$ cat config.mk
export PLATFORM = ihp-sg13g2
export DESIGN_NAME = id_ex_reg
export DESIGN_NICKNAME = d
export VERILOG_FILES = /design/src/rtl/id_ex_reg.sv
export SDC_FILE = /design/constraint.sdc
export NUM_CORES = 1
export LEC_CHECK = 0
export BUFFER_PORTS_ARGS = -buffer_cell sg13g2_buf_4
export CORE_MARGIN = 20
export CORE_UTILIZATION = 43
export DETAILED_ROUTE_END_ITERATION = 8
export GPL_ROUTABILITY_DRIVEN = 0
export PLACE_DENSITY = 0.75
export SYNTH_ARGS = -nofsm -noshare
export SYNTH_HDL_FRONTEND = slang
export SYNTH_SLANG_ARGS = --single-unit
$ cat constraint.sdc
create_clock -name clk -period 1.61 [get_ports clk]
set_clock_uncertainty 0.2 [all_clocks]
set_input_delay 0.161 -clock clk [delete_from_list [all_inputs] [get_ports clk]]
set_output_delay 0.161 -clock clk [all_outputs]
set_load 0.02 [all_outputs]
$ cat src/rtl/id_ex_reg.sv
// ID/EX pipeline register for the 5-stage MIPS datapath.
// Captures the decoded control bundle and execute-stage operands, supports
// stall, flush and load-use bubble insertion, and counts inserted bubbles
// with a saturating counter.
// Optional feature macro: ID_EX_HAZARD_EN (load-use detection compiled in).
module id_ex_reg #(
   parameter int DW    = 32,
   parameter int CNT_W = 16
) (
   input  logic             clk,
   input  logic             rst_n,
   input  logic             valid_id,
   input  logic             stall,
   input  logic             flush,
   input  logic             reg_dst_id,
   input  logic             branch_id,
   input  logic             mem_read_id,
   input  logic             mem_to_reg_id,
   input  logic             mem_write_id,
   input  logic             alu_src_id,
   input  logic             reg_write_id,
   input  logic [2:0]       alu_op_id,
   input  logic [DW-1:0]    pc4_id,
   input  logic [DW-1:0]    rd1_id,
   input  logic [DW-1:0]    rd2_id,
   input  logic [DW-1:0]    imm_id,
   input  logic [4:0]       rs_id,
   input  logic [4:0]       rt_id,
   input  logic [4:0]       rd_id,
   output logic             valid_ex,
   output logic             reg_dst_ex,
   output logic             branch_ex,
   output logic             mem_read_ex,
   output logic             mem_to_reg_ex,
   output logic             mem_write_ex,
   output logic             alu_src_ex,
   output logic             reg_write_ex,
   output logic [2:0]       alu_op_ex,
   output logic [DW-1:0]    pc4_ex,
   output logic [DW-1:0]    rd1_ex,
   output logic [DW-1:0]    rd2_ex,
   output logic [DW-1:0]    imm_ex,
   output logic [4:0]       rs_ex,
   output logic [4:0]       rt_ex,
   output logic [4:0]       rd_ex,
   output logic             hazard_stall,
   output logic [CNT_W-1:0] bubble_cnt
);

   typedef enum logic [1:0] {
      ACT_LOAD,
      ACT_HOLD,
      ACT_BUBBLE
   } act_e;

   // Control bundle order: reg_dst, branch, mem_read, mem_to_reg,
   // mem_write, alu_src, reg_write, alu_op[2:0]
   logic             r_valid;
   logic [9:0]       r_ctrl;
   logic [DW-1:0]    r_pc4;
   logic [DW-1:0]    r_rd1;
   logic [DW-1:0]    r_rd2;
   logic [DW-1:0]    r_imm;
   logic [4:0]       r_rs;
   logic [4:0]       r_rt;
   logic [4:0]       r_rd;
   logic [CNT_W-1:0] r_cnt;

   act_e             w_act;
   logic             w_hazard;
   logic             w_reg_dst;
   logic             w_mem_to_reg;
   logic [9:0]       w_ctrl_in;

   // RegDst and MemToReg may be X from the control unit; only a real 1 passes.
   assign w_reg_dst    = (reg_dst_id === 1'b1);
   assign w_mem_to_reg = (mem_to_reg_id === 1'b1);

   assign w_ctrl_in = valid_id ?
      {w_reg_dst, branch_id, mem_read_id, w_mem_to_reg, mem_write_id,
       alu_src_id, reg_write_id, alu_op_id} : '0;

`ifdef ID_EX_HAZARD_EN
   // Load in EX whose destination is a source of the instruction in ID.
   assign w_hazard = r_valid & r_ctrl[7] & (r_rt != 5'd0) &
                     ((r_rt == rs_id) | ((r_rt == rt_id) & ~alu_src_id));
`else
   assign w_hazard = 1'b0;
`endif

   // Per-edge decision: flush/hazard bubble beats stall beats load.
   always_comb begin
      w_act = ACT_LOAD;
      if (flush || w_hazard) begin
         w_act = ACT_BUBBLE;
      end else if (stall) begin
         w_act = ACT_HOLD;
      end
   end

   // Valid flag and control bundle; a bubble clears both.
   always_ff @(posedge clk or negedge rst_n) begin
      if (!rst_n) begin
         r_valid <= 1'b0;
         r_ctrl  <= '0;
      end else begin
         case (w_act)
            ACT_BUBBLE: begin
               r_valid <= 1'b0;
               r_ctrl  <= '0;
            end
            ACT_LOAD: begin
               r_valid <= valid_id;
               r_ctrl  <= w_ctrl_in;
            end
            default: ;
         endcase
      end
   end

   // Operands and specifiers load only on a plain load; bubbles leave them.
   always_ff @(posedge clk or negedge rst_n) begin
      if (!rst_n) begin
         r_pc4 <= '0;
         r_rd1 <= '0;
         r_rd2 <= '0;
         r_imm <= '0;
         r_rs  <= '0;
         r_rt  <= '0;
         r_rd  <= '0;
      end else if (w_act == ACT_LOAD) begin
         r_pc4 <= pc4_id;
         r_rd1 <= rd1_id;
         r_rd2 <= rd2_id;
         r_imm <= imm_id;
         r_rs  <= rs_id;
         r_rt  <= rt_id;
         r_rd  <= rd_id;
      end
   end

   // Saturating count of bubbles inserted by flush or hazard.
   always_ff @(posedge clk or negedge rst_n) begin
      if (!rst_n) begin
         r_cnt <= '0;
      end else if ((w_act == ACT_BUBBLE) && !(&r_cnt)) begin
         r_cnt <= r_cnt + CNT_W'(1);
      end
   end

   assign valid_ex      = r_valid;
   assign reg_dst_ex    = r_ctrl[9];
   assign branch_ex     = r_ctrl[8];
   assign mem_read_ex   = r_ctrl[7];
   assign mem_to_reg_ex = r_ctrl[6];
   assign mem_write_ex  = r_ctrl[5];
   assign alu_src_ex    = r_ctrl[4];
   assign reg_write_ex  = r_ctrl[3];
   assign alu_op_ex     = r_ctrl[2:0];
   assign pc4_ex        = r_pc4;
   assign rd1_ex        = r_rd1;
   assign rd2_ex        = r_rd2;
   assign imm_ex        = r_imm;
   assign rs_ex         = r_rs;
   assign rt_ex         = r_rt;
   assign rd_ex         = r_rd;
   assign hazard_stall  = w_hazard;
   assign bubble_cnt    = r_cnt;

endmodule

* After elaboration in Yosys (flattened, before gate mapping)
Index checks and enable logic that the tools add are counted.
Operators by class: multiplexer cells 5, add/sub/neg operators 1, reductions and logical operators 5, equal/unequal tests 3
Operator list (number):
- 10-bit one-hot mux with 2 select lines | 1
- 16-bit by 1-bit adder with 16-bit output, second input constant | 1
- 16-bit AND reduction | 1
- 10-bit two-way mux | 1
- 2-bit equality test, second input constant | 1
- 1-bit case equality test, second input constant | 2
- 2-bit zero test | 1
- 2-bit two-way mux | 1
- 1-bit one-hot mux with 2 select lines | 1
- 2-bit nonzero test | 1
- 1-bit logical AND | 1
- 1-bit zero test | 1
- 1-bit two-way mux | 1
Word-level totals: output and inout port bits 171, bits in registers 170, word-level logic and storage cells 24

* Logic depth before layout (Yosys ltp)
Gate-level depths: netlist (run 1).
word-level depth 4, mapped depth 6

* Worst setup path before layout (run 1)
OpenSTA, ideal clock, no wires.
kind register to register, start point register r_cnt[1], in the netlist bubble_cnt[1], end point register r_cnt[14], in the netlist bubble_cnt[14], setup slack 0.331 ns, clock period less this slack 1.279 ns, data arrival time 0.956 ns, cell stages (with the launch flop) 5, buffers on the path 0, path through dfrbpq_1 nand4_1 nor2_2 and4_1 mux2_1
Between the ends: word-level cells in the longest chain between the ends 3, elaborated cells on any way between the ends 4, those cells by class 1 x add/sub; 3 x reduce/logical
RTL lines:
- start, declared | RTL line 67 | logic [CNT_W-1:0] r_cnt;
- start signal, assigned | RTL line 147 | r_cnt <= r_cnt + CNT_W'(1);
- parallel branches: the longest is 3 deep, another holds 16-bit by 1-bit adder with 16-bit output
Several ways; the timed one is not identified. A chain may end at the register's enable or synchronous reset.

* Final worst setup path (run 1)
start point input stall, end point register r_ctrl[6]
Between the ends: word-level cells in the longest chain between the ends 4, elaborated cells on any way between the ends 6, those cells by class 1 x eq/ne; 3 x mux; 2 x reduce/logical
RTL lines:
- start, declared | RTL line 13 | input logic stall,
- 1-bit two-way mux * | RTL line 96 | end else if (stall) begin
- 2-bit two-way mux * | RTL line 94 | if (flush || w_hazard) begin
- 2-bit equality test / 2-bit zero test (equally long branches) | RTL line 107 | case (w_act)
- 10-bit one-hot mux with 2 select lines / 2-bit nonzero test (equally long branches)
- end signal, assigned | RTL line 114 | r_ctrl <= w_ctrl_in;
- end, declared | RTL line 59 | logic [9:0] r_ctrl;
Mark *: on every way between the ends. The rest lies on a longest branch, timed or not.

==> results.ini, run 1 <==
[status]
status = finished, violations left
failed_checks = max-fanout violations

[die]
fp-row-count = 43
initial_core_util = 0.441
die_w_um = 206
core_um2 = 26900
n_tap_cell = 0
dieArea_um2 = 42500
ioPinCount = 329
die_y_um = 206

[power]
ir_drop_uv = 6120
p_leak_nw = 634
power.density_nw_per_um2 = 627

[synth]
ys.flop_type = dfrbpq_1
yosysTopAreaCell = dfrbpq_1
synth_seq_area_share = 0.701
synth_top_cells_by_area = dfrbpq_1 (70%), mux2_1 (22%), nor2_1 (1.3%), a22oi_1 (1.0%), a21oi_1 (0.76%)
synth_top_cell_area_share = 0.701
yosysWarnings = 1
synth.net_count = 573
yosysMostFrequentCell = dfrbpq_1
ys_ff_latch = 170
synthCells = 415
synth_common_cells = dfrbpq_1 (170), mux2_1 (145), nor2_1 (21), buf_1 (12), a22oi_1 (11)
synthDistinctLibCells = 24
syn_avg_cell_area_um2 = 28.6
synth_area_um2 = 11900

[cells_and_area]
final_cells = 1008
finalInstanceArea_um2 = 21200
antenna_cells_inserted = 0
nNetsFinal = 1158
syn2layout_area_growth_pct = 78.6
drive_above_1_share = 0.388

[clock_network]
clkTransAtPathRegs_ns = 0.03
clk_latency_ns = 0.37
cts_tree = done
post-cts-setup-buffer-count = 0
cts_max_level = 5
cts_inserted_buffers = 49
cts.repair.resized = 0
clockBufferDepth = 3
clock_sinks = 170
holdBufCountCts = 166
cts_root_buf = buf_8

[route]
drt_wl_total_um = 38100
wl_metal3_um = 15400
viasPerCell = 5.70
ant_nets = 0
vias = 5747
wl_metal4_um = 1360
drt_pass1_iterations = 4
drtIter0Drc = 271
wl_per_cell_um = 37.8
post-route-drc-count = 0
wirelength_metal2_um = 21400

[global_route]
grt.total_usage = 0.117
grt_pass1_wl_um = 53700
overflow = 0
antenna_found_initial = 0
grt_pass1_vias = 6118
grt_max_degree = 17

[sta]
tightest_slew_ns = 0.264
period_share = 0.966
fmax_mhz = 643
setup_viol = 0
final_max_slew_viol_count = 0
fin_setup_tns_ns = 0
drv_fanout = 1
hold_viol = 0
slew-limit-headroom = 0.895
min_period_ns = 1.55
rsz0062_at_grt = false

[worst_setup_path]
crit_chain = dlygate4sd3_1 > buf_4 > nor2b_1 > buf_1 > a22oi_1 > dlygate4sd3_1 > nor2_1
critPathCaptureType = flip-flop
path_common_cell = dlygate4sd3_1
crit_type = in -> reg
cp_max_fo = 7
start_kind = input port
crit_slowest_cell = dlygate4sd3_1
arrival_ns = 1.59
path_delay_family = buffers and inverters
crit_required_ns = 1.65
critPathBufInv = 4
critPathMaxStageDelay_ns = 0.40

[placement]
hpwl_um = 25300
dpl-instance-area_um2 = 17000
io_buffers = 327
dp.cells = 783

[job]
maxCapViolCount = 0

[hold_path]
hold_path_class = reg -> reg

==> power breakdown <==
part	total, mW	switching [mW]	internal, mW
combinational	2.23	0.932	1.30
clock	4.38	1.41	2.97
sequential	6.69	0.292	6.39
==> placed cells by master, fill, tap and decap left out, types with 3 or more instances in the layout <==
cell / n
buf_2: 11
mux2_1: 145
nand2_1: 4
dlygate4sd3_1: 166
nor2_1: 21
nand4_1: 6
a21oi_1: 10
buf_16: 16
a22oi_1: 11
and2_1: 7
dfrbpq_1: 170
nand3_1: 3
buf_1: 50
buf_8: 35
inv_1: 12
buf_4: 328
xnor2_1: 3
==> worst register-to-register path, stage by stage, from the launching register on <==
cell,delay (ns)
dfrbpq_1,0.23
nand4_1,0.24
nor2_2,0.22
and4_1,0.22
mux2_1,0.16
==> registers in the layout, summed over array words and instances (netlist names) <==
register and count:
rt_ex 5, rd2_ex 32, r_ctrl 10, bubble_cnt 16, pc4_ex 32, rd1_ex 32
valid_ex 1, imm_ex 32, rs_ex 5, rd_ex 5
==> metrics by stage <==
step	utilization	total power [mW]	setup slack, ns	hold slack [ns]
2_1_floorplan	-	7.39	0.331	0.0580
3_3_place_gp	0.630	8.58	0.266	0.0915
3_5_place_dp	0.630	8.62	0.235	0.103
4_1_cts	0.788	13.2	0.187	0.111
5_1_grt	0.788	13.7	0.0170	0.127
6_report	0.788	13.3	0.0552	0.111
==> worst paths after layout <==
check | start | cells after the start | slack (ns) | to
max | stall | 7 | 0.06 | r_ctrl[6]$_DFFE_PN0P_
min | bubble_cnt[6]$_DFFE_PN0P_ | 2 | 0.11 | bubble_cnt[6]$_DFFE_PN0P_
max reg2reg | bubble_cnt[1]$_DFFE_PN0P_ | 4 | 0.23 | bubble_cnt[14]$_DFFE_PN0P_
min reg2reg | bubble_cnt[6]$_DFFE_PN0P_ | 2 | 0.11 | bubble_cnt[6]$_DFFE_PN0P_
max in group asynchronous | rst_n | 5 | 0.45 | rd1_ex[15]$_DFFE_PN0P_
min in group asynchronous | rst_n | 3 | 0.30 | rd1_ex[20]$_DFFE_PN0P_
==> layer usage <==
| layer | up-vias | track usage | share of wire |
|---|---|---|---|
| Metal3 | 169 | 0.163 | 0.40 |
| Metal2 | 2794 | 0.320 | 0.56 |
| Metal1 | 2784 | - | - |
| Metal5 | - | 0 | 0 |
| Metal4 | 0 | 0.00603 | 0.036 |
==> final cells by class <==
cell class / instances / area (µm²)
tie: 1 / 7.26
fill: 867 / 5700
inverter: 2 / 10.9
timing repair buffer: 557 / 7980
clock buffer: 49 / 1500
clock inverter: 10 / 54.4
multi-input combinational: 219 / 3330
sequential: 170 / 8330
==> kinds of logic (layout without fill, tap and decap cells) <==
kind of cell / after synthesis / count (layout) / share of synthesized area
AO/OA/AOI/OAI: 22 / 22 / 0.0188
XOR/XNOR: 4 / 4 / 0.00489
buffers and inverters: 25 / 618 / 0.0179
AND/OR/NAND/NOR: 48 / 48 / 0.0354
flip-flops: 170 / 170 / 0.701
other: 1 / 1 / 0.000611
multiplexers: 145 / 145 / 0.221
(Power assumes the default switching activity.)
==> run 2, diff against run 1 <==
==> config.mk (replaced) <==
export PLATFORM = ihp-sg13g2
export DESIGN_NAME = id_ex_reg
export DESIGN_NICKNAME = d
export VERILOG_FILES = /design/src/rtl/id_ex_reg.sv
export SDC_FILE = /design/constraint.sdc
export NUM_CORES = 1
export LEC_CHECK = 0
export ABC_AREA = 1
export ABC_CLOCK_PERIOD_IN_PS = 1610
export CORE_MARGIN = 20
export CORE_UTILIZATION = 43
export DETAILED_ROUTE_END_ITERATION = 8
export DONT_BUFFER_PORTS = 1
export GPL_ROUTABILITY_DRIVEN = 0
export SYNTH_ARGS = -nofsm -noshare
export SYNTH_HDL_FRONTEND = slang
export SYNTH_SLANG_ARGS = --single-unit
==> results.ini, run 2 <==
[status]
status = finished, violations left  ; unchanged
failed_checks = negative hold slack, max-fanout violations  ; was max-fanout violations

[global_route]
grt_pass1_vias = 4681  ; was 6,118
overflow = 0  ; unchanged
antenna_found_initial = 0  ; unchanged
grt.total_usage = 0.0892  ; was 0.117
grt_max_degree = 171  ; was 17
grt_pass1_wl_um = 41800  ; was 53,700 µm

[clock_network]
cts_root_buf = buf_8  ; unchanged
cts_tree = done  ; unchanged
clk_latency_ns = 0.37  ; about the same
clkTransAtPathRegs_ns = 0.03  ; about the same
cts_inserted_buffers = 49  ; unchanged
clockBufferDepth = 3  ; unchanged
cts_max_level = 5  ; unchanged
clock_sinks = 170  ; unchanged

[worst_setup_path]
arrival_ns = 1.65  ; was 1.59 ns
crit_required_ns = 1.65  ; about the same
critPathCaptureType = flip-flop  ; unchanged
cp_max_fo = 8  ; was 7
crit_type = reg -> reg  ; was in -> reg
start_kind = flip-flop  ; was input port

[die]
ioPinCount = 329  ; unchanged
die_w_um = 209  ; was 206 µm
dieArea_um2 = 43500  ; was 42,500 µm²
die_y_um = 209  ; was 206 µm
initial_core_util = 0.447  ; was 0.441
fp-row-count = 43  ; unchanged
n_tap_cell = 0  ; unchanged
core_um2 = 27400  ; was 26,900 µm²

[power]
p_leak_nw = 852  ; was 634 nW
power.density_nw_per_um2 = 731  ; was 627 nW/µm²
total_power_mw = 12.3  ; was 13.3 mW
ir_drop_uv = 6620  ; was 6120 µV

[synth]
syn_avg_cell_area_um2 = 26.5  ; was 28.6 µm²
synth_seq_area_share = 0.681  ; was 0.701
synthCells = 461  ; was 415
synth_common_cells = dfrbpq_1 (170), mux2_1 (143), inv_1 (22), nand2_2 (22), nand2_1 (21)  ; was dfrbpq_1 (170), mux2_1 (145), nor2_1 (21), buf_1 (12), a22oi_1 (11)
synth.net_count = 619  ; was 573
synthDistinctLibCells = 21  ; was 24
yosysTopAreaCell = dfrbpq_1  ; unchanged
yosysMostFrequentCell = dfrbpq_1  ; unchanged
synth_area_um2 = 12200  ; was 11,900 µm²
ys.flop_type = dfrbpq_1  ; unchanged
synth_top_cells_by_area = dfrbpq_1 (68%), mux2_1 (21%), nand2_2 (2.0%), nand3_1 (1.3%), nand2_1 (1.2%)  ; was dfrbpq_1 (70%), mux2_1 (22%), nor2_1 (1.3%), a22oi_1 (1.0%), a21oi_1 (0.76%)
synth_top_cell_area_share = 0.681  ; was 0.701
yosysWarnings = 1  ; unchanged
ys_ff_latch = 170  ; unchanged

[hold_path]
hold_path_class = in -> async  ; was reg -> reg

[route]
drtIter0Drc = 210  ; was 271
drt_pass1_iterations = 4  ; unchanged
vias = 4649  ; was 5,747
post-route-drc-count = 0  ; unchanged
viasPerCell = 6.45  ; was 5.70
ant_nets = 0  ; unchanged
wl_per_cell_um = 45.4  ; was 37.8 µm
drt_wl_total_um = 32700  ; was 38,100 µm

[sta]
min_period_ns = 1.60  ; was 1.55 ns
setup_slack_ns = 0.00651  ; was 0.0552 ns
drv_fanout = 1  ; unchanged
whs_ns = -0.294  ; was 0.111 ns
final_max_slew_viol_count = 0  ; unchanged
rsz0062_at_grt = true  ; was false
period_share = 0.996  ; was 0.966
setup_viol = 0  ; unchanged
fmax_mhz = 624  ; was 643 MHz
hold_viol = 185  ; was 0
fin_setup_tns_ns = 0  ; unchanged
tightest_slew_ns = 0.289  ; was 0.264 ns
slew-limit-headroom = 0.885  ; was 0.895

[cells_and_area]
drive_above_1_share = 0.132  ; was 0.388
layout_common_cells = dlygate4sd3_1 (168), dfrbpq_1 (166), mux2_1 (143)  ; was buf_4 (328), dfrbpq_1 (170), dlygate4sd3_1 (166)
nNetsFinal = 871  ; was 1,158
layout_commonest_cell = dlygate4sd3_1  ; was buf_4
syn2layout_area_growth_pct = 37.6  ; was 78.6%
antenna_cells_inserted = 0  ; unchanged

[job]
maxCapViolCount = 0  ; unchanged

[placement]
pre_cts_ws_ns = -0.00435  ; was 0.235 ns
io_buffers = 0  ; was 327
hpwl_um = 20900  ; was 25,300 µm

run 2: cell count changes after synthesis, sizes merged, moves of 2 or more:
cell	change
inv	+20
nor2b	+4
a21oi	-7
nand2	+39
and2	-7
nand4	-5
o21ai	+14
mux2	-2
nor2	-17
nor3	+4
xor2	+2
nand3	+15
a22oi	-11
run 2: metrics by stage:
| step | util | instance area, µm² | instances |
|---|---|---|---|
| after floorplan | - | 12200 | 461 |
| after global placement | 0.454 | 12400 | 489 |
| after detailed placement | 0.454 | 12400 | 489 |
| after CTS | 0.579 | 15900 | 664 |
| after global routing | 0.614 | 16800 | 721 |
| final | 0.614 | 16800 | 721 |
run 2: worst paths after layout:
path / from / endpoint / slack [ns] / cells past startpoint
worst min-delay path: rst_n / rd2_ex[19]$_DFFE_PN0P_ / -0.29 / 0
worst min register to register: rd2_ex[0]$_DFFE_PN0P_ / rd2_ex[0]$_DFFE_PN0P_ / 0.19 / 1
worst max-delay path: bubble_cnt[2]$_DFFE_PN0P_ / bubble_cnt[9]$_DFFE_PN0P_ / 0.007 / 11
max in group asynchronous: rst_n / imm_ex[14]$_DFFE_PN0P_ / 1.36 / 0
min in group clk: flush / bubble_cnt[1]$_DFFE_PN0P_ / -0.29 / 2
worst max register to register: bubble_cnt[2]$_DFFE_PN0P_ / bubble_cnt[9]$_DFFE_PN0P_ / 0.007 / 11
run 2: logic make-up (layout without fill, tap and decap cells):
| kind of cell | Yosys count | in the layout | share of synthesized area |
|---|---|---|---|
| other | 1 | 1 | 0.000593 |
| xor gates and xnor gates | 7 | 7 | 0.00831 |
| AOI/OAI and AO/OA | 17 | 17 | 0.0126 |
| and+or+nand+nor | 78 | 78 | 0.0592 |
| muxes | 143 | 143 | 0.212 |
| buffers and inverters | 45 | 305 | 0.0261 |
| DFF | 170 | 170 | 0.681 |
run 2: worst max-delay path: stages (launching register included):
cell and delay [ns]:
dfrbpq_2 0.20, inv_4 0.03, nor3_2 0.10, nand4_1 0.15
nor3_2 0.11, nand3_1 0.13, nor3_2 0.11, nand3_1 0.15
nand2_2 0.10, buf_8 0.11, nand2_2 0.05, nand2_2 0.03
run 2: layer usage:
metal   track usage  routed length (µm)
Metal2        0.214               17400
Metal3        0.148               14900
Metal4      0.00154                 473
Metal5            0                   0
run 2: timing repair:
item | in CTS | in global routing
resized for setup | 2 | 8
setup endpoints to repair | 15 | 16
pin swaps | 0 | 1
setup buffers | 5 | 1
hold buffers | 111 | 57
hold endpoints to repair | 340 | 221
run 2: final cells by class:
| type | instances | area [µm²] |
|---|---|---|
| Clock buffer | 49 | 1500 |
| Multi-Input combinational cell | 245 | 3590 |
| Sequential cell | 170 | 8340 |
| Fill cell | 1143 | 10600 |
| Tie cell | 1 | 7.26 |
| Timing Repair Buffer | 224 | 3200 |
| Clock inverter | 10 | 54.4 |
| Inverter | 22 | 127 |
run 2: report_power, final:
part / total [mW] / switching (mW) / internal (mW)
Clock: 4.37 / 1.41 / 2.96
Combinational: 0.908 / 0.317 / 0.591
Sequential: 7.01 / 0.647 / 6.37
